## src/rtl/mem_pkg.sv

```systemverilog
// Shared definitions for the MEM stage: funct3 codes, FSM states, store lane helpers.
package mem_pkg;

  localparam logic [2:0] F3_B  = 3'b000;
  localparam logic [2:0] F3_H  = 3'b001;
  localparam logic [2:0] F3_W  = 3'b010;
  localparam logic [2:0] F3_BU = 3'b100;
  localparam logic [2:0] F3_HU = 3'b101;

  typedef enum logic [1:0] {
    IDLE = 2'd0,
    REQ  = 2'd1,
    WAIT = 2'd2,
    DONE = 2'd3
  } mem_state_t;

  // size = funct3[1:0]: 00 byte, 01 half, anything else handled as a word
  function automatic logic is_misaligned(input logic [1:0] size, input logic [1:0] addr_lo);
    case (size)
      2'b00:   is_misaligned = 1'b0;
      2'b01:   is_misaligned = addr_lo[0];
      default: is_misaligned = (addr_lo != 2'b00);
    endcase
  endfunction

  // Byte enables for a store of the given size at the given byte offset
  function automatic logic [3:0] store_be(input logic [1:0] size, input logic [1:0] addr_lo);
    case (size)
      2'b00:   store_be = 4'b0001 << addr_lo;
      2'b01:   store_be = 4'b0011 << addr_lo;
      default: store_be = 4'b1111;
    endcase
  endfunction

  // Store data replicated across every lane so the byte enables pick the right one
  function automatic logic [31:0] store_wdata(input logic [1:0] size, input logic [31:0] rs2);
    case (size)
      2'b00:   store_wdata = {4{rs2[7:0]}};
      2'b01:   store_wdata = {2{rs2[15:0]}};
      default: store_wdata = rs2;
    endcase
  endfunction

endpackage

```

## src/rtl/mem_load_ext.sv

```systemverilog
// Load lane selection with sign/zero extension for RV32I loads.
module mem_load_ext
  import mem_pkg::*;
(
  input  logic [31:0] rdata,
  input  logic [1:0]  addr_lo,
  input  logic [2:0]  func3,
  output logic [31:0] result
);

  logic [7:0]  byte_sel;
  logic [15:0] half_sel;

  // Pick the addressed byte/half and extend according to funct3
  always_comb begin
    byte_sel = 8'(rdata >> {addr_lo, 3'b000});
    half_sel = addr_lo[1] ? rdata[31:16] : rdata[15:0];
    case (func3)
      F3_B:    result = {{24{byte_sel[7]}}, byte_sel};
      F3_BU:   result = {24'h000000, byte_sel};
      F3_H:    result = {{16{half_sel[15]}}, half_sel};
      F3_HU:   result = {16'h0000, half_sel};
      default: result = rdata;
    endcase
  end

endmodule

```

## src/rtl/mem_access_unit.sv

```systemverilog
// MEM pipeline stage: issues load/store on a valid/ready data port, stalls
// upstream until the access completes, and forwards results to MEM/WB.
module mem_access_unit
  import mem_pkg::*;
#(
  parameter int unsigned RSP_TIMEOUT = 255
) (
  input  logic        clk,
  input  logic        rst,
  input  logic [31:0] ex_alu_o,
  input  logic [31:0] ex_rs2_data,
  input  logic [4:0]  ex_rd,
  input  logic [2:0]  ex_func3,
  input  logic        ex_mem_read,
  input  logic        ex_mem_write,
  input  logic        ex_mem2reg,
  input  logic        ex_regs_write,
  output logic        dmem_req_valid,
  input  logic        dmem_req_ready,
  output logic [31:0] dmem_addr,
  output logic        dmem_we,
  output logic [3:0]  dmem_be,
  output logic [31:0] dmem_wdata,
  input  logic        dmem_rsp_valid,
  input  logic [31:0] dmem_rdata,
  output logic        mem_stall,
  output logic        mem_misalign,
  output logic        mem_fault,
  output logic [31:0] me_mem_data,
  output logic [31:0] me_alu_o,
  output logic [4:0]  me_rd,
  output logic        me_mem2reg,
  output logic        me_regs_write
);

  localparam int unsigned CW = $clog2(RSP_TIMEOUT + 1);

  mem_state_t    state, state_d;
  logic [CW-1:0] cnt, cnt_d, cnt_inc;
  logic          fault, fault_d;
  logic [31:0]   data, data_d;
  logic [31:0]   load_val;
  logic          op, is_store, misaligned;

  assign op         = ex_mem_read | ex_mem_write;
  assign is_store   = ex_mem_write;
  assign misaligned = is_misaligned(ex_func3[1:0], ex_alu_o[1:0]);
  assign cnt_inc    = cnt + CW'(1);

  // Request fields come straight from EX/MEM, which the stall holds stable
  assign dmem_addr  = {ex_alu_o[31:2], 2'b00};
  assign dmem_we    = is_store;
  assign dmem_be    = is_store ? store_be(ex_func3[1:0], ex_alu_o[1:0]) : 4'b1111;
  assign dmem_wdata = store_wdata(ex_func3[1:0], ex_rs2_data);

  assign mem_misalign  = op & misaligned;
  assign mem_fault     = (state == DONE) & fault;
  assign me_mem_data   = data;
  assign me_alu_o      = ex_alu_o;
  assign me_rd         = ex_rd;
  assign me_mem2reg    = ex_mem2reg;
  assign me_regs_write = ex_regs_write & ~mem_misalign & ~mem_fault;

  mem_load_ext u_load_ext (
    .rdata   (dmem_rdata),
    .addr_lo (ex_alu_o[1:0]),
    .func3   (ex_func3),
    .result  (load_val)
  );

  // State, timeout counter, fault flag and load data registers
  always_ff @(posedge clk) begin
    if (!rst) begin
      state <= IDLE;
      cnt   <= '0;
      fault <= 1'b0;
      data  <= '0;
    end else begin
      state <= state_d;
      cnt   <= cnt_d;
      fault <= fault_d;
      data  <= data_d;
    end
  end

  // Next-state and handshake/stall decode
  always_comb begin
    state_d        = state;
    cnt_d          = cnt;
    fault_d        = fault;
    data_d         = data;
    dmem_req_valid = 1'b0;
    mem_stall      = 1'b0;
    case (state)
      IDLE: begin
        if (op && !misaligned) begin
          dmem_req_valid = 1'b1;
          mem_stall      = 1'b1;
          state_d        = dmem_req_ready ? WAIT : REQ;
        end
      end
      REQ: begin
        dmem_req_valid = 1'b1;
        mem_stall      = 1'b1;
        if (dmem_req_ready) state_d = WAIT;
      end
      WAIT: begin
        mem_stall = 1'b1;
        cnt_d     = cnt_inc;
        if (dmem_rsp_valid) begin
          data_d  = is_store ? 32'h0 : load_val;
          state_d = DONE;
        end else if (cnt_inc == CW'(RSP_TIMEOUT)) begin
          data_d  = 32'h0;
          fault_d = 1'b1;
          state_d = DONE;
        end
      end
      DONE: begin
        // data cleared so non-memory ops see zero on me_mem_data
        state_d = IDLE;
        cnt_d   = '0;
        fault_d = 1'b0;
        data_d  = 32'h0;
      end
      default: state_d = IDLE;
    endcase
    // Memory is in reset alongside us, so never present a request or stall then
    if (!rst) begin
      dmem_req_valid = 1'b0;
      mem_stall      = 1'b0;
    end
  end

endmodule
```

## config.mk

```make
export PLATFORM = ihp-sg13g2
export DESIGN_NAME = mem_access_unit
export DESIGN_NICKNAME = d
export VERILOG_FILES = /design/src/rtl/mem_pkg.sv /design/src/rtl/mem_load_ext.sv /design/src/rtl/mem_access_unit.sv
export SDC_FILE = /design/constraint.sdc
export NUM_CORES = 1
export LEC_CHECK = 0
export BUFFER_PORTS_ARGS = -buffer_cell sg13g2_buf_2
export CAP_MARGIN = 20
export CELL_PAD_IN_SITES_DETAIL_PLACEMENT = 1
export CELL_PAD_IN_SITES_GLOBAL_PLACEMENT = 1
export CORE_UTILIZATION = 28
export CTS_CLUSTER_SIZE = 5
export DETAILED_ROUTE_END_ITERATION = 12
export PLACE_DENSITY = 0.78
export SLEW_MARGIN = 20
export SYNTH_ARGS = -nofsm -noshare
export SYNTH_HDL_FRONTEND = slang
export SYNTH_SLANG_ARGS = --single-unit
```

## constraint.sdc

```tcl
create_clock -name clk -period 0.99 [get_ports clk]
set_input_delay 0.1485 -clock clk [delete_from_list [all_inputs] [get_ports clk]]
set_output_delay 0.1485 -clock clk [all_outputs]
set_load 0.02 [all_outputs]
```

## ihp-sg13g2_excerpts/config.mk

```make
# Some lines of ihp-sg13g2/config.mk
# The design's config.mk overrides what is set with ?=.
export DONT_USE_CELLS += \
sg13g2_lgcp_1 \
sg13g2_sighold \
sg13g2_slgcp_1 \
sg13g2_dfrbp_2
export CORE_MARGIN ?= 17.5
export PLACE_DENSITY ?= 0.65
export MIN_ROUTING_LAYER    ?= Metal2
export MAX_ROUTING_LAYER    ?= Metal5
```

## ihp-sg13g2_excerpts/tech.lef

```lef
# Some lines of ihp-sg13g2/lef/sg13g2_tech.lef
LAYER Metal1
  TYPE ROUTING ;
  DIRECTION HORIZONTAL ;
  PITCH 0.42 ;
  WIDTH 0.16 ;
END Metal1
LAYER Metal2
  TYPE ROUTING ;
  DIRECTION VERTICAL ;
  PITCH 0.48 ;
  WIDTH 0.20 ;
END Metal2
LAYER Metal3
  TYPE ROUTING ;
  DIRECTION HORIZONTAL ;
  PITCH 0.42 ;
  WIDTH 0.20 ;
END Metal3
LAYER Metal4
  TYPE ROUTING ;
  DIRECTION VERTICAL ;
  PITCH 0.48 ;
  WIDTH 0.20 ;
END Metal4
LAYER Metal5
  TYPE ROUTING ;
  DIRECTION HORIZONTAL ;
  PITCH 0.42 ;
  WIDTH 0.20 ;
END Metal5
# Some lines of ihp-sg13g2/lef/sg13g2_stdcell.lef
SITE CoreSite
  CLASS CORE ;
  SIZE 0.48 BY 3.78 ;
END CoreSite
```

## ihp-sg13g2_excerpts/setRC.tcl

```tcl
# Some lines of ihp-sg13g2/setRC.tcl
# Resistance in kohm and capacitance in pF, per um of wire. Final timing uses extracted values instead.
set_layer_rc -layer Metal2 -resistance 2.53519E-03 -capacitance 1.69121E-04
set_layer_rc -layer Metal3 -resistance 1.54329E-03 -capacitance 1.82832E-04
set_layer_rc -layer Metal4 -resistance 6.31424E-04 -capacitance 1.66454E-04
set_layer_rc -layer Metal5 -resistance 6.84051E-04 -capacitance 8.57431E-05
set_wire_rc -signal -resistance 2.07259E-03 -capacitance 1.73072E-04
set_wire_rc -clock -resistance 2.48603E-03 -capacitance 1.44812E-04
```

## ihp-sg13g2_excerpts/cells.lib

```liberty
/* Excerpt of the cell library that the flow read, with its values unchanged. Cells: for some kinds
   of gate, the type with the most total area after synthesis of the first run. Some cells of the
   worst setup path after layout of the first run are included. Some of that path's arcs have their
   delay table, with only the index points near the path's slews and loads. Where several tables fit
   an arc's edges, the slowest sets its delay; tables that set no delay on this path are left out.
   Other cells, attributes and tables are omitted. */
/* ihp-sg13g2/lib/sg13g2_stdcell_typ_1p20V_25C.lib */
library (sg13g2_stdcell_typ_1p20V_25C) {
  delay_model : table_lookup;
  capacitive_load_unit (1,pf);
  leakage_power_unit : "1pW";
  time_unit : "1ns";
  voltage_unit : "1V";
  input_threshold_pct_fall : 50;
  input_threshold_pct_rise : 50;
  nom_temperature : 25;
  nom_voltage : 1.2;
  output_threshold_pct_fall : 50;
  output_threshold_pct_rise : 50;
  slew_lower_threshold_pct_fall : 20;
  slew_lower_threshold_pct_rise : 20;
  slew_upper_threshold_pct_fall : 80;
  slew_upper_threshold_pct_rise : 80;
  operating_conditions (sg13g2_stdcell_typ_1p20V_25C) {
    process : 1;
    temperature : 25;
    voltage : 1.2;
  }
  lu_table_template (TIMING_DELAY_7x7ds1) {
    variable_1 : input_net_transition;
    variable_2 : total_output_net_capacitance;
  }
  cell (sg13g2_a21oi_1) {
    area : 9.072;
    cell_leakage_power : 114.477;
    pin (Y) {
      direction : "output";
      function : "!((A1*A2)+B1)";
    }
    pin (A1) {
      direction : "input";
      capacitance : 0.00301392;
      rise_capacitance : 0.00298592;
      fall_capacitance : 0.00304192;
    }
    pin (A2) {
      direction : "input";
      capacitance : 0.00304949;
      rise_capacitance : 0.00309582;
      fall_capacitance : 0.00300316;
    }
    pin (B1) {
      direction : "input";
      capacitance : 0.00287829;
      rise_capacitance : 0.0029488;
      fall_capacitance : 0.00280779;
    }
  }
  cell (sg13g2_a21oi_2) {
    area : 14.5152;
    pin (Y) {
      direction : "output";
      function : "!((A1*A2)+B1)";
      timing () {
        related_pin : "A1";
        timing_sense : negative_unate;
        timing_type : combinational;
        cell_fall (TIMING_DELAY_7x7ds1) {
          index_1 ("0.0186, 0.0966");
          index_2 ("0.001, 0.0468");
          values ( \
            "0.0360945, 0.133629", \
            "0.0637239, 0.17566" \
          );
        }
      }
    }
    pin (A1) {
      direction : "input";
      capacitance : 0.00581304;
      rise_capacitance : 0.00575811;
      fall_capacitance : 0.00586796;
    }
    pin (A2) {
      direction : "input";
      capacitance : 0.00608028;
      rise_capacitance : 0.00617136;
      fall_capacitance : 0.0059892;
    }
    pin (B1) {
      direction : "input";
      capacitance : 0.00564011;
      rise_capacitance : 0.00578165;
      fall_capacitance : 0.00549856;
    }
  }
  cell (sg13g2_a22oi_1) {
    area : 10.8486;
    pin (Y) {
      direction : "output";
      function : "!((A1*A2)+(B1*B2))";
      timing () {
        related_pin : "B2";
        timing_sense : negative_unate;
        timing_type : combinational;
        when : "(A1 * !A2)";
        cell_rise (TIMING_DELAY_7x7ds1) {
          index_1 ("0.0186, 0.0966");
          index_2 ("0.001, 0.0234");
          values ( \
            "0.0488768, 0.181292", \
            "0.0767183, 0.216653" \
          );
        }
      }
    }
    pin (A1) {
      direction : "input";
      capacitance : 0.00310361;
      rise_capacitance : 0.00308057;
      fall_capacitance : 0.00312665;
    }
    pin (A2) {
      direction : "input";
      capacitance : 0.00309569;
      rise_capacitance : 0.00314706;
      fall_capacitance : 0.00304433;
    }
    pin (B1) {
      direction : "input";
      capacitance : 0.00303787;
      rise_capacitance : 0.00317505;
      fall_capacitance : 0.0029007;
    }
    pin (B2) {
      direction : "input";
      capacitance : 0.00301539;
      rise_capacitance : 0.00307879;
      fall_capacitance : 0.002952;
    }
  }
  cell (sg13g2_buf_1) {
    area : 7.2576;
    cell_leakage_power : 110.317;
    pin (X) {
      direction : "output";
      function : "A";
    }
    pin (A) {
      direction : "input";
      capacitance : 0.00226339;
      rise_capacitance : 0.00229273;
      fall_capacitance : 0.00223405;
    }
  }
  cell (sg13g2_buf_2) {
    area : 9.072;
    pin (X) {
      direction : "output";
      function : "A";
      timing () {
        related_pin : "A";
        timing_sense : positive_unate;
        timing_type : combinational;
        cell_rise (TIMING_DELAY_7x7ds1) {
          index_1 ("0.0186, 0.0966");
          index_2 ("0.001, 0.0468");
          values ( \
            "0.0560683, 0.126202", \
            "0.0935084, 0.164723" \
          );
        }
      }
    }
    pin (A) {
      direction : "input";
      capacitance : 0.00261926;
      rise_capacitance : 0.002663;
      fall_capacitance : 0.00257552;
    }
  }
  cell (sg13g2_buf_8) {
    area : 23.5872;
    pin (X) {
      direction : "output";
      function : "A";
      timing () {
        related_pin : "A";
        timing_sense : positive_unate;
        timing_type : combinational;
        cell_rise (TIMING_DELAY_7x7ds1) {
          index_1 ("0.0186, 0.0966");
          index_2 ("0.001, 0.1872, 0.312");
          values ( \
            "0.0558704, 0.128711, 0.172578", \
            "0.0936785, 0.167695, 0.211413" \
          );
        }
      }
    }
    pin (A) {
      direction : "input";
      capacitance : 0.00856578;
      rise_capacitance : 0.00870885;
      fall_capacitance : 0.00842272;
    }
  }
  cell (sg13g2_dfrbpq_1) {
    area : 48.9888;
    cell_leakage_power : 510.516;
    pin (Q) {
      direction : "output";
      function : "IQ";
    }
    pin (CLK) {
      direction : "input";
      capacitance : 0.00276968;
      rise_capacitance : 0.00296935;
      fall_capacitance : 0.00253673;
    }
    pin (D) {
      direction : "input";
      capacitance : 0.00141962;
      rise_capacitance : 0.00140953;
      fall_capacitance : 0.00142972;
    }
    pin (RESET_B) {
      direction : "input";
      capacitance : 0.00508666;
      rise_capacitance : 0.00509659;
      fall_capacitance : 0.00507838;
    }
    ff (IQ,IQN) {
      clear : "RESET_B'";
      clocked_on : "CLK";
      next_state : "D";
    }
  }
  cell (sg13g2_inv_2) {
    area : 7.2576;
    pin (Y) {
      direction : "output";
      function : "!(A)";
      timing () {
        related_pin : "A";
        timing_sense : negative_unate;
        timing_type : combinational;
        cell_rise (TIMING_DELAY_7x7ds1) {
          index_1 ("0.0186, 0.0966");
          index_2 ("0.001, 0.0468, 0.078");
          values ( \
            "0.0178818, 0.0843021, 0.127549", \
            "0.0336635, 0.126716, 0.171697" \
          );
        }
      }
    }
    pin (A) {
      direction : "input";
      capacitance : 0.00567488;
      rise_capacitance : 0.0057764;
      fall_capacitance : 0.00557335;
    }
  }
  cell (sg13g2_o21ai_1) {
    area : 9.072;
    cell_leakage_power : 126.64;
    pin (Y) {
      direction : "output";
      function : "!((A1+A2)*B1)";
    }
    pin (A1) {
      direction : "input";
      capacitance : 0.00337155;
      rise_capacitance : 0.00346418;
      fall_capacitance : 0.00327892;
    }
    pin (A2) {
      direction : "input";
      capacitance : 0.0033406;
      rise_capacitance : 0.00352754;
      fall_capacitance : 0.00315366;
    }
    pin (B1) {
      direction : "input";
      capacitance : 0.00320963;
      rise_capacitance : 0.00329962;
      fall_capacitance : 0.00311964;
    }
  }
  cell (sg13g2_or2_1) {
    area : 9.072;
    pin (X) {
      direction : "output";
      function : "(A+B)";
      timing () {
        related_pin : "A";
        timing_sense : positive_unate;
        timing_type : combinational;
        cell_fall (TIMING_DELAY_7x7ds1) {
          index_1 ("0.0186, 0.0966");
          index_2 ("0.001, 0.0234, 0.039");
          values ( \
            "0.0927283, 0.157376, 0.193404", \
            "0.122088, 0.187558, 0.223618" \
          );
        }
      }
      timing () {
        related_pin : "B";
        timing_sense : positive_unate;
        timing_type : combinational;
        cell_fall (TIMING_DELAY_7x7ds1) {
          index_1 ("0.0186, 0.0966");
          index_2 ("0.001, 0.0234, 0.039");
          values ( \
            "0.0860163, 0.150795, 0.186651", \
            "0.117977, 0.183621, 0.219802" \
          );
        }
      }
    }
    pin (A) {
      direction : "input";
      capacitance : 0.00246875;
      rise_capacitance : 0.0024593;
      fall_capacitance : 0.00247819;
    }
    pin (B) {
      direction : "input";
      capacitance : 0.00229712;
      rise_capacitance : 0.00234896;
      fall_capacitance : 0.00224527;
    }
  }
}
```

Word-level counts from Yosys, hierarchy flattened
Index checks and enable logic that the tools add are counted.
- add/subtract/negate cells: 1
- bitwise operators: 7
- reductions and logical operators: 11
- equality and inequality tests: 13
- shifts and indexed selects: 3
- multiplexer cells: 25
- operators by type and width (kind ; count):
    one-hot mux 32 bit (2 select lines) ; 2
    one-hot mux 32 bit (4 select lines) ; 1
    2-to-1 mux 32 bit ; 3
    >> shifter 32 x 5 -> 8 bit ; 1
    2-to-1 mux 16 bit ; 1
    one-hot mux 8 bit (2 select lines) ; 1
    2-to-1 mux 2 bit ; 5
    adder 8 x 1 -> 8 bit, second input constant ; 1
    equality test 8 bit, second input constant ; 1
    inequality test 2 bit, second input constant ; 4
    one-hot mux 1 bit (2 select lines) ; 4
    one-hot mux 2 bit (4 select lines) ; 1
    one-hot mux 4 bit (2 select lines) ; 1
    equality test 3 bit, second input constant ; 2
    AND reduction 3 bit ; 2
    2-to-1 mux 1 bit ; 5
    bitwise AND 1 bit ; 4
    equality test 2 x 1 -> 1 bit, second input constant ; 2
    equality test 2 bit, second input constant ; 2
    zero test 2 bit ; 2
    2-to-1 mux 4 bit ; 1
    nonzero test 2 bit ; 2
    << shifter 1 x 2 -> 4 bit, first input constant ; 1
    << shifter 2 x 2 -> 4 bit, first input constant ; 1
    9 further kinds ; 10
- input port bits: 112
- word-level logic and storage cells: 64
- output and inout bits: 144
- bits in registers: 43

Depth between registers and ports, before layout
Gate-level depths: netlist of the first run.
- depth after elaboration: 7
- depth in mapped cells: 7
- gate-level depth less buffers: 6

By module
From an unflattened synthesis of the first run, not the netlist that was laid out.
- cell total of the unflattened synthesis: 492
- area total of the unflattened synthesis: 6553.4 um^2
- by module, submodules not included (module ; seq. area each (um^2) ; cells an instance ; area an instance (um^2) ; times used):
    mem_access_unit ; 2106.5 ; 336 ; 4949.5 ; 1
    mem_load_ext ; 0.0 ; 156 ; 1603.9 ; 1

Worst setup path before layout of the first run
OpenSTA, ideal clock, no wires.
- kind: register to register
- start point: reg cnt[2]
- end point: reg data[10], in the netlist me_mem_data[10]
- arrival time: 873 ps
- required time: 868 ps
- slack: -5 ps
- buffers on the path: 2
- period minus slack after synthesis: 995 ps
- library setup time: 122 ps
- stages on the path, launching flop included: 8
- path through: dfrbpq_1 > nand4_1 > nor3_2 > o21ai_1 > buf_4 > buf_8 > nand2_2 > o21ai_1
- word-level cells in the longest chain between the ends: 4
- RTL lines (what ; line ; text):
    start: declaration ; mem_access_unit.sv:39 ; logic [CW-1:0] cnt, cnt_d, cnt_inc;
    start signal: assignment ; mem_access_unit.sv:80 ; cnt <= cnt_d;
    adder 8 x 1 -> 8 bit ; mem_access_unit.sv:48 ; assign cnt_inc = cnt + CW'(1);
    equality test 8 bit ; mem_access_unit.sv:113 ; end else if (cnt_inc == CW'(RSP_TIMEOUT)) begin
    inequality test 3 bit (no line) ; -- ;
    AND reduction 2 bit (no line) ; -- ;
    end signal: assignment ; mem_access_unit.sv:82 ; data <= data_d;
    end: declaration ; mem_access_unit.sv:41 ; logic [31:0] data, data_d;
Every way passes these cells.
A chain may end at the register's enable or synchronous reset.

Worst setup path in the final report of the first run
- start point: in ex_alu_o[0]
- end point: out dmem_req_valid
- word-level cells in the longest chain between the ends: 7
- RTL lines (what ; line ; text):
    start: declaration ; mem_access_unit.sv:10 ; input logic [31:0] ex_alu_o,
    nonzero test 2 bit ; mem_pkg.sv:22 ; default: is_misaligned = (addr_lo != 2'b00);
    one-hot mux 1 bit (2 select lines) * ; mem_pkg.sv:19 ; case (size)
    zero test 1 bit * ; mem_access_unit.sv:96 ; if (op && !misaligned) begin
    logical AND 1 bit * ; mem_access_unit.sv:96 ;
    2-to-1 mux 1 bit * ; mem_access_unit.sv:96 ;
    one-hot mux 1 bit (2 select lines) * ; mem_access_unit.sv:94 ; case (state)
    2-to-1 mux 1 bit * ; mem_access_unit.sv:129 ; if (!rst) begin
    end: declaration ; mem_access_unit.sv:18 ; output logic dmem_req_valid,
Every way passes the cells marked *; elsewhere a longest branch is shown, timed or not.

The excerpt's cells in the synthesized netlist of the first run
- instances and area (cell type ; count ; total area (um^2)):
    dfrbpq_1 ; 43 ; 2106.5
    buf_1 ; 86 ; 624.2
    o21ai_1 ; 53 ; 480.8
    a21oi_1 ; 39 ; 353.8
    buf_8 ; 10 ; 235.9
    a22oi_1 ; 5 ; 54.2
    buf_2 ; 5 ; 45.4
    or2_1 ; 4 ; 36.3
    a21oi_2 ; 2 ; 29.0
    other types (21) ; 176 ; 1819.8
    total ; 423 ; 5785.9

Cell delays on the worst setup path of the routed design of the first run
Extracted parasitics: loads include the wires, and delays are computed at the effective capacitance, not at the whole load.
- kind: input to output
- arrival at the input port: 0.1485 ns
- arcs (cell type ; arc ; edge in and out ; wire delay to the input (ns) ; input slew (ns) ; load capacitance (pF) ; arc delay (ns)):
    buf_16 ; A to X ; fall to fall ; 0.0004 ; 0.0007 ; 0.0150 ; 0.0571
    or2_1 ; A to X ; fall to fall ; 0.0002 ; 0.0182 ; 0.0079 ; 0.1125
    a22oi_1 ; B2 to Y ; fall to rise ; 0.0001 ; 0.0407 ; 0.0044 ; 0.0775
    buf_2 ; A to X ; rise to rise ; 0.0000 ; 0.0823 ; 0.0302 ; 0.1312
    a21oi_2 ; A1 to Y ; rise to fall ; 0.0013 ; 0.0719 ; 0.0151 ; 0.0880
    or2_1 ; B to X ; fall to fall ; 0.0002 ; 0.0678 ; 0.0098 ; 0.1316
    inv_2 ; A to Y ; fall to rise ; 0.0001 ; 0.0468 ; 0.0136 ; 0.0444
    buf_8 ; A to X ; rise to rise ; 0.0001 ; 0.0384 ; 0.0238 ; 0.0743
- arrival time: 0.8678 ns
- required time: 0.8415 ns
- slack: -0.0264 ns

==> results of run 1 <==
## per-layer routing
metal | up-vias | part of all wire [%] | track usage [%]
Metal5 | - | 0.011 | 0
Metal4 | 2 | 1.8 | 0.297
Metal3 | 86 | 46 | 12.3
Metal2 | 1547 | 52 | 17.8
Metal1 | 1745 | - | -
## cell usage after synthesis
| cell type | count | area, µm² |
|---|---|---|
| nor2_1 | 20 | 145 |
| nor2b_1 | 22 | 200 |
| o21ai_1 | 53 | 481 |
| a21oi_1 | 39 | 354 |
| nor3_1 | 4 | 36.3 |
| a21o_1 | 13 | 165 |
| mux2_1 | 17 | 308 |
| nand3b_1 | 4 | 50.8 |
| nand2b_2 | 1 | 14.5 |
| a22oi_1 | 5 | 54.2 |
| and2_1 | 4 | 36.3 |
| nand2b_1 | 3 | 27.2 |
| buf_2 | 5 | 45.4 |
| or2_1 | 4 | 36.3 |
| nor3_2 | 1 | 16.3 |
| tiehi | 1 | 7.26 |
| buf_1 | 86 | 624 |
| a221oi_1 | 16 | 232 |
| or3_1 | 1 | 12.7 |
| a21oi_2 | 2 | 29.0 |
| tielo | 1 | 7.26 |
| and3_1 | 2 | 25.4 |
| nand2_2 | 10 | 109 |
| dfrbpq_1 | 43 | 2110 |
| nand4_1 | 2 | 21.8 |
| buf_4 | 2 | 29.0 |
| nand2_1 | 41 | 298 |
| inv_1 | 6 | 32.7 |
| buf_8 | 10 | 236 |
| nand3_1 | 5 | 45.4 |
## cell families (layout without fill, tap and decap cells)
family	count (synthesis)	after routing	synth area share [%]
AND/OR/NAND/NOR	124	124	18.6
other	2	45	0.251
multiplexers	17	17	5.33
buffers and inverters	109	255	16.7
AO/OA/AOI/OAI	128	128	22.7
flip-flops	43	43	36.4
## registers in the layout (all words and copies together), names as in the netlist
register and count:
me_mem_data 32, cnt 8, state 2, fault 1
## per-stage QoR
stage	setup TNS (ns)	util [%]	cell area, µm²	hold WS [ns]	setup WS [ns]
3_3_place_gp	-2.72	36.0	7190	0.276	-0.159
6_report	-0.291	39.3	7870	0.138	-0.0263
3_5_place_dp	-4.76	36.0	7190	0.278	-0.198
2_1_floorplan	0	-	6100	0.230	0.00440
4_1_cts	-2.23	38.2	7650	0.130	-0.0814
5_1_grt	-2.80	39.3	7870	0.128	-0.100
## report_power, final
group          internal (mW)  total [mW]  switching [mW]
registers               2.42        2.44          0.0204
logic                  0.445       0.945           0.500
clock network          0.683        1.17           0.482
## repair_timing
action / CTS / global route
pin swaps: 12 / 8
endpoints found under the setup margin: 49 / 58
gates resized for setup: 25 / 33
setup buffers: 9 / 10
## final cells by class
cell class | count | area [µm²]
clock buffer | 9 | 212
clock inverter | 5 | 27.2
fill | 1507 | 12100
inverter | 6 | 41.7
multi-input combinational | 269 | 2770
sequential | 43 | 2120
tie | 45 | 327
timing repair buffer | 235 | 2370
## worst max path at each step
stage / start / endpoint / slack [ns] / depth (start not counted)
finish: ex_alu_o[0] / dmem_req_valid / -0.03 / 8
global route: cnt[3]$_SDFFE_PN0P_ / me_mem_data[30]$_SDFFE_PN0P_ / -0.10 / 8
CTS: cnt[2]$_SDFFE_PN0P_ / me_mem_data[30]$_SDFFE_PN0P_ / -0.08 / 7
detailed placement: ex_alu_o[1] / me_mem_data[8]$_SDFFE_PN0P_ / -0.20 / 7
global placement: ex_alu_o[1] / me_mem_data[8]$_SDFFE_PN0P_ / -0.16 / 7
floorplan: cnt[3]$_SDFFE_PN0P_ / me_mem_data[10]$_SDFFE_PN0P_ / 0.004 / 7
## worst max-delay path: stages
cell     delay [ns]
buf_16         0.06
or2_1          0.11
a22oi_1        0.08
buf_2          0.13
a21oi_2        0.09
or2_1          0.13
inv_2          0.04
buf_8          0.07
## cells in the final DEF (no fill, tap or decap), types with 5 or more instances in the layout
cell,count
dfrbpq_2,5
a221oi_1,16
mux2_1,17
nand2_1,35
nor2b_1,19
buf_4,10
nand3_1,5
inv_1,8
buf_1,49
nand2_2,16
buf_8,23
a22oi_1,5
nor2_1,16
a21o_1,13
buf_2,160
o21ai_1,53
dfrbpq_1,38
a21oi_1,37
tiehi,43
==> results by group, run 1 <==
Run status
  – Status: complete, but fails checks
  – Failing checks: setup timing

Synth
  – Sequential area share after synthesis: 36.4%
  – Yosys cell types: 30
  – Mapped cell area: roughly 0.0058 mm²
  – Yosys reg bits: 43
  – Syn. warnings: 1
  – Avg Inst Size Synth: 13.7 µm²
  – Post-synthesis instance total: 423

Setup path
  – R2R setup slack: -0.02 ns
  – R2r worst-path depth: 8
  – Crit Path Max Fanout: 4
  – Worst Path Required: between 0.8 and 0.9 ns
  – Crit start category: input pin
  – Crit Path Category: in2out
  – Worst Path Arrival: around 0.87 ns
  – Worst r2r dst: me_mem_data[31]$_SDFFE_PN0P_
  – Reg2reg start: cnt[3]$_SDFFE_PN0P_
  – CP Capture Type: primary output

Route
  – DR iter-0 viols: 137
  – Metal4 wire length: 323 µm
  – Residual DRC: 0
  – Via Count: 3380
  – First-pass DRT Iterations: 4
  – DR WL Metal3: between 8000 and 9000 µm
  – Post-DR vias/cell: ~5.5
  – DRT Metal2 WL: 9430 µm
  – WL final: 18100 µm
  – DR WL/cell: 29.6 µm
  – Post-route ant nets: 0

Placed design
  – Port Buf Inserts: roughly 150
  – Post-detail-place hpwl: 15300 µm
  – RD Place Congestion: 0.639
  – Cells after DPL: 585

STA
  – Worst Skew: 0.00490 ns
  – Final Hold Fails: 0
  – Fin. max-slew vios: 0
  – RSZ-0062 raised after global routing: true
  – FMAX: roughly 980 MHz
  – Max-fanout violation count: 0
  – Minimum clock period: 1.02 ns
  – Setup violations, final: 27
  – Final period util: 103%
  – Slew @ Worst Pin: 0.245 ns
  – Max-slew headroom: between 90 and 100%
  – Setup ws final: -0.0263 ns

Final layout
  – Share of post-route cells with drive strength above 1: 38.4%
  – # diodes: 0
  – Nets@finish: 721
  – Non-filler cells, final: 612
  – Layout Area Growth over Synthesis: 36.0%

Clock tree
  – Post-CTS Hold Fix Bufs: 0
  – Cts bufs inserted: 9
  – Worst-skew pair later-pin latency: roughly 0.18 ns
  – CTS tree: done
  – Root Buffer: buf_8
  – CTS Buffer Depth: 2
  – Reg clk slew, reported paths: 0.03 ns
  – H-tree levels: 3
  – Clock sinks: 43

Hold path
  – Hold path startpoint: dmem_req_ready
  – Worst hold stages: 2
  – Hold Path End: state[0]$_SDFFE_PN0P_
  – Worst hold path type: in2reg

Power and ir drop
  – Total power: between 4 and 5 mW
  – PwrDens: 578 mW/mm²
  – Peak supply drop: 0.0169 V
  – Static Leakage: between 700 and 800 nW

Die
  – Initial core utilization: about 29%
  – Die Ht: about 180 µm
  – Die ar.: 0.0320 mm²
  – Row cnt: 37
  – Ports: 256
  – Core Region: 0.0200 mm²
  – Die width: 179 µm
  – # Taps: 0

Global route
  – Total GRT Usage: 7.45%
  – First-pass GRT wire length: 26300 µm
  – Largest net degree at the start of global routing: 9
  – Vias in the first global route: 3636
  – Global route overflow: 0
  – Initial antenna violation count: 0

Flow run
  – Max_cap viols: 0
Power figures use the tool's default switching activity.
==> inputs of run 2 (changes only) <==
--- a/config.mk
+++ b/config.mk
@@ -9,6 +9,7 @@
 export CAP_MARGIN = 20
 export CELL_PAD_IN_SITES_DETAIL_PLACEMENT = 1
 export CELL_PAD_IN_SITES_GLOBAL_PLACEMENT = 1
+export CORE_ASPECT_RATIO = 1.5
 export CORE_UTILIZATION = 28
 export CTS_CLUSTER_SIZE = 5
 export DETAILED_ROUTE_END_ITERATION = 12
==> run 2 against run 1 <==
The run still ends with setup timing unresolved. Non-clock buffer count down 2. Setup slack worse by 0.082 ns. Final cell count down 0.33%. Critical path type is now reg2reg. Critical endpoint is now me_mem_data[13]$_SDFFE_PN0P_.
==> results by group, run 2 (synthesis gave the netlist of run 1 again) <==
Die
  – # Taps: 0
  – Die ar.: between 0.03 and 0.04 mm²
  – Ports: ~260
  – Row cnt: 46
  – Core Region: between 0.02 and 0.025 mm²
  – Die width: ~150 µm
  – Initial core utilization: 28.5%
  – Die Ht: 211 µm

Final layout
  – # diodes: 0
  – Final Util: about 39%
  – Largest register FFs: 32
  – Layout Area Growth over Synthesis: 38.0%
  – Leading cell types in the layout, fill and taps excluded: buf_2 (157), o21ai_1 (53), buf_1 (44), tiehi (43), dfrbpq_1 (42)
  – Non-filler cells, final: 610
  – Commonest non-fill, non-tap cell in the layout: buf_2
  – Share of post-route cells with drive strength above 1: 39.3%
  – Nets@finish: 719

Placed design
  – RD Place Congestion: 0.599
  – Cells after DPL: 590
  – Pre-CTS setup slack: -0.151 ns
  – Post-detail-place hpwl: 15900 µm
  – Port Buf Inserts: 151

Run status
  – Status: complete, but fails checks
  – Failing checks: setup timing

Route
  – Via Count: around 3500
  – DR iter-0 viols: about 190
  – First-pass DRT Iterations: 4
  – DR WL/cell: 30.3 µm
  – WL final: 18500 µm
  – DR WL Metal3: about 7300 µm
  – Post-route ant nets: 0
  – Residual DRC: 0
  – Post-DR vias/cell: 5.70
  – Metal4 wire length: 687 µm
  – DRT Metal2 WL: 10500 µm

Setup path
  – Crit Path Max Fanout: 7
  – CP cell instances: nand4_1 -> buf_2 -> nor3_2 -> o21ai_1 -> buf_8 -> buf_16 -> nand2_2 -> o21ai_1
  – R2R setup slack: -0.11 ns
  – Crit start category: register
  – Slowest-stage cell, CP: dfrbpq_2
  – Worst Path Required: approximately 1.0 ns
  – Crit Path Category: reg2reg
  – Largest stage delay, worst path: 0.19 ns
  – Most Frequent Cell on Critical Path: o21ai_1
  – CP Capture Type: register
  – Worst Path Arrival: 1.15 ns

Clock tree
  – Clock sinks: 43
  – Root Buffer: buf_8
  – Post-CTS Hold Fix Bufs: 0
  – Worst-skew pair later-pin latency: 0.18 ns
  – CTS tree: done
  – Reg clk slew, reported paths: 0.03 ns
  – CTS Buffer Depth: 2
  – Cts bufs inserted: 9
  – H-tree levels: 3

STA
  – Max-fanout violation count: 0
  – Minimum clock period: 1.10 ns
  – Final Hold Fails: 0
  – Fin. max-slew vios: 0
  – Slew @ Worst Pin: 0.207 ns
  – FMAX: slightly above 900 MHz
  – Setup ws final: -0.108 ns
  – RSZ-0062 raised after global routing: true
  – Max-slew headroom: 91.7%
  – Final period util: 111%
  – Setup violations, final: 32
  – Worst Skew: 0.00395 ns

Global route
  – Total GRT Usage: 7.66%
  – Initial antenna violation count: 0
  – Vias in the first global route: 3628
  – Largest net degree at the start of global routing: 9
  – Global route overflow: 0
  – First-pass GRT wire length: 27000 µm

Power and ir drop
  – Sw Ratio: 22.2%
  – PwrDens: roughly 580 mW/mm²
  – Total power: 4.59 mW
  – Sw Pwr: a little over 1 mW
  – Static Leakage: between 700 and 800 nW
  – Clock power frac: about a quarter
  – Int Power: 3.57 mW
  – Seq pwr share: 53.1%
  – Combinational share of power: a little over a fifth
  – Peak supply drop: approximately 0.017 V

Flow run
  – Max_cap viols: 0

Hold path
  – Worst hold path type: in2reg
==> run 2: cell types whose count changed in the layout (fill, tap and decap cells not counted), sizes merged <==
cell,delta
buf,-2
==> run 2: what timing repair did <==
action	in CTS	in global routing
endpoints found under the setup margin	55	62
setup buffers	7	4
gates resized for setup	24	41
pin swaps	9	9
==> run 2: worst paths after layout <==
| path | startpoint | endpoint | cells after the start |
|---|---|---|---|
| worst max-delay path | cnt[2]$_SDFFE_PN0P_ | me_mem_data[13]$_SDFFE_PN0P_ | 8 |
| worst min-delay path | dmem_req_ready | state[0]$_SDFFE_PN0P_ | 2 |
| worst max register to register | cnt[2]$_SDFFE_PN0P_ | me_mem_data[13]$_SDFFE_PN0P_ | 8 |
| worst min register to register | me_mem_data[19]$_SDFFE_PN0P_ | me_mem_data[19]$_SDFFE_PN0P_ | 2 |
==> run 2: cell type report <==
type                            count  area [µm²]
Fill cell                        1517       12300
Sequential cell                    43        2110
Multi-Input combinational cell    269        2800
Timing Repair Buffer              233        2480
Clock inverter                      5        27.2
Inverter                            6        36.3
Tie cell                           45         327
Clock buffer                        9         212
==> run 2: power by group through the flow <==
stage,combinational (mW),sequential (mW),clock (mW)
finish,0.985,2.44,1.17
global route,1.06,2.44,1.26
CTS,0.911,2.44,1.20
detailed placement,0.870,2.46,0
global placement,0.846,2.45,0
floorplan,0.592,2.47,0
==> run 2: critical path: cells and delay by family, from the launching register on <==
family | cells | cell delay, ns
buffers and inverters | 3 | 0.32
AND/OR/NAND/NOR | 3 | 0.25
AO/OA/AOI/OAI | 2 | 0.21
flip-flops | 1 | 0.19
==> run 2: metrics by stage <==
step	TNS [ns]	cell area, µm²	hold WS [ns]
after global routing	-5.97	7990	0.127
after CTS	-3.19	7700	0.120
final	-2.85	7990	0.136
after global placement	-2.89	7290	0.274
after detailed placement	-4.35	7290	0.279
after floorplan	0	6100	0.230
==> run 2: per-layer routing <==
metal   vias to the layer above  part of all wire (%)  GRT usage, %
Metal5                        -                     0             0
Metal4                        0                   3.7         0.694
Metal3                      120                    39          10.2
Metal2                     1613                    57          21.2
Metal1                     1746                     -             -
==> inputs of run 3 (changes only) <==
--- a/config.mk
+++ b/config.mk
@@ -10,10 +10,10 @@
 export CELL_PAD_IN_SITES_DETAIL_PLACEMENT = 1
 export CELL_PAD_IN_SITES_GLOBAL_PLACEMENT = 1
 export CORE_ASPECT_RATIO = 1.5
-export CORE_UTILIZATION = 28
-export CTS_CLUSTER_SIZE = 5
+export CORE_UTILIZATION = 30
+export CTS_CLUSTER_SIZE = 7
 export DETAILED_ROUTE_END_ITERATION = 12
-export PLACE_DENSITY = 0.78
+export PLACE_DENSITY = 0.79
 export SLEW_MARGIN = 20
 export SYNTH_ARGS = -nofsm -noshare
 export SYNTH_HDL_FRONTEND = slang
==> constraint.sdc (replaced) <==
create_clock -name clk -period 1.2 [get_ports clk]
set_input_delay 0.18 -clock clk [delete_from_list [all_inputs] [get_ports clk]]
set_output_delay 0.18 -clock clk [all_outputs]
set_load 0.02 [all_outputs]
==> run 3 against run 2 <==
The run now ends clean. Sequential power down 17%. Clock power shrank 19%. Routed wire length shrank 6.7%. Count of clock-buffer cells in the layout unchanged. Worst hold slack better by 0.038 ns. Via count shrank 5.8%. Flip-flop and latch count did not move. Combinational power is 34% lower. Critical path depth unchanged. Power is 21% lower. Critical path type is now in2out.
==> results by group, run 3 (synthesis gave the netlist of run 1 again) <==
Run status
  – Status: completed

STA
  – RSZ-0062 raised after global routing: false
  – Fin. max-slew vios: 0
  – Max-slew headroom: 89.2%
  – Slew @ Worst Pin: 0.270 ns
  – Final Hold Fails: 0
  – Max-fanout violation count: 0
  – FMAX: 901 MHz
  – Minimum clock period: 1.11 ns
  – Worst Skew: between 0.004 and 0.005 ns
  – Setup violations, final: 0
  – TNS Setup: 0 ns
  – Final period util: 92.4%

Hold path
  – Worst hold path type: in2reg

Placed design
  – Port Buf Inserts: 151
  – RD Place Congestion: between 0.6 and 0.7
  – Post-detail-place hpwl: 14700 µm

Setup path
  – CP Capture Type: primary output
  – Worst Path Required: about 1.0 ns
  – Crit Path Max Fanout: 7
  – R2R setup slack: 0.12 ns
  – Crit Path Category: in2out
  – Worst Path Arrival: 0.93 ns
  – Crit start category: input pin

Global route
  – Initial antenna violation count: 0
  – Global route overflow: 0
  – Total GRT Usage: ~7.7%
  – Vias in the first global route: 3531
  – First-pass GRT wire length: 25800 µm
  – Largest net degree at the start of global routing: 9

Die
  – # Taps: 0
  – Row cnt: between 40 and 50
  – Initial core utilization: between 30% and 40%
  – Die Ht: 205 µm
  – Ports: between 200 and 300
  – Die ar.: approximately 0.03 mm²
  – Core Region: between 0.015 and 0.02 mm²
  – Die width: 148 µm

Final layout
  – Sequential Area: 0.00211 mm²
  – Nets@finish: 686
  – Commonest non-fill, non-tap cell in the layout: buf_2
  – # diodes: 0
  – Share of post-route cells with drive strength above 1: 34.3%
  – Fillers: 1438
  – Layout Area Growth over Synthesis: 24.7%
  – Largest register FFs: 32
  – Leading cell types in the layout, fill and taps excluded: buf_2 (163), o21ai_1 (53), tiehi (43), nand2_1 (40), dfrbpq_1 (39)
  – Multi-input gate area: 0.00271 mm²

Power and ir drop
  – Clock power frac: 26.3%
  – Static Leakage: 696 nW
  – Sw Ratio: between 20% and 30%
  – Peak supply drop: 0.00613 V
  – Sw Pwr: ~0.79 mW
  – PwrDens: 503 mW/mm²
  – Combinational share of power: between 10% and 20%
  – Seq pwr share: 55.7%
  – Total power: 3.63 mW
  – Int Power: 2.84 mW

Route
  – Metal4 wire length: around 660 µm
  – DR iter-0 viols: about 160
  – WL final: roughly 17000 µm
  – First-pass DRT Iterations: 4
  – Via Count: 3276
  – Residual DRC: 0
  – Post-DR vias/cell: about 5.7
  – DR WL/cell: ~30 µm
  – DRT Metal2 WL: ~9000 µm
  – Post-route ant nets: 0
  – DR WL Metal3: about 7300 µm

Clock tree
  – Worst-skew pair later-pin latency: 0.18 ns
  – Post-CTS Hold Fix Bufs: 0
  – CTS tree: done
  – Clock sinks: 43
  – CTS Buffer Depth: 2
  – Root Buffer: buf_8
  – Reg clk slew, reported paths: around 0.03 ns
  – H-tree levels: 3
  – Cts bufs inserted: 9

Flow run
  – Max_cap viols: 0
==> run 3: changes by cell type in the layout (fill, tap and decap cells not counted), sizes merged <==
cell,delta
buf,-33
==> run 3: routing by layer <==
metal,track usage [%],part of all wire [%],vias up
Metal5,0,0,-
Metal2,19.3,54,1493
Metal4,0.730,3.8,0
Metal3,11.6,42,104
Metal1,-,-,1679
==> run 3: cell type report <==
class                   count  area share [%]
multi-input cells         269            37.5
flip-flops and latches     43            29.3
repair buffers            200            24.8
tie cells                  45            4.53
clock buffers               9            2.94
inverters                   6           0.478
clock inverters             5           0.377
==> run 3: worst paths after layout <==
check,cells after the start,endpoint,startpoint
setup / recovery,8,dmem_req_valid,ex_alu_o[1]
hold / removal,2,state[0]$_SDFFE_PN0P_,dmem_req_ready
setup reg to reg,7,me_mem_data[4]$_SDFFE_PN0P_,cnt[3]$_SDFFE_PN0P_
hold reg to reg,2,me_mem_data[22]$_SDFFE_PN0P_,me_mem_data[22]$_SDFFE_PN0P_
==> run 3: power groups by stage <==
stage                     logic, mW  clock network [mW]  registers [mW]
after detailed placement      0.646                   0            2.03
after global placement        0.633                   0            2.03
after global routing          0.717                1.04            2.02
after CTS                     0.649               0.978            2.02
final                         0.654               0.952            2.02
after floorplan               0.488                   0            2.04
==> run 3: critical path, cell delays in order <==
cell and delay, ns:
buf_2 0.09, or2_1 0.12, a22oi_1 0.08, buf_2 0.11, a21oi_2 0.06, or2_1 0.13, inv_1 0.05, buf_2 0.10
==> run 3: per-stage QoR <==
step | util [%] | instances | worst slack (ns) | hold WS (ns) | cell area [µm²]
6_report | 38.5 | 577 | 0.0907 | 0.174 | 7210
5_1_grt | 38.5 | 577 | 0.00336 | 0.158 | 7210
4_1_cts | 38.2 | 574 | 0.0193 | 0.162 | 7170
3_5_place_dp | 36.9 | 560 | 0.0134 | 0.279 | 6930
3_3_place_gp | 36.9 | 560 | 0.0506 | 0.273 | 6930
2_1_floorplan | - | 466 | 0.205 | 0.261 | 6100
==> run 3: repair_timing <==
action                     CTS  global route
setup endpoints to repair    0            34
gates resized for setup      0            11
setup buffers                0             3
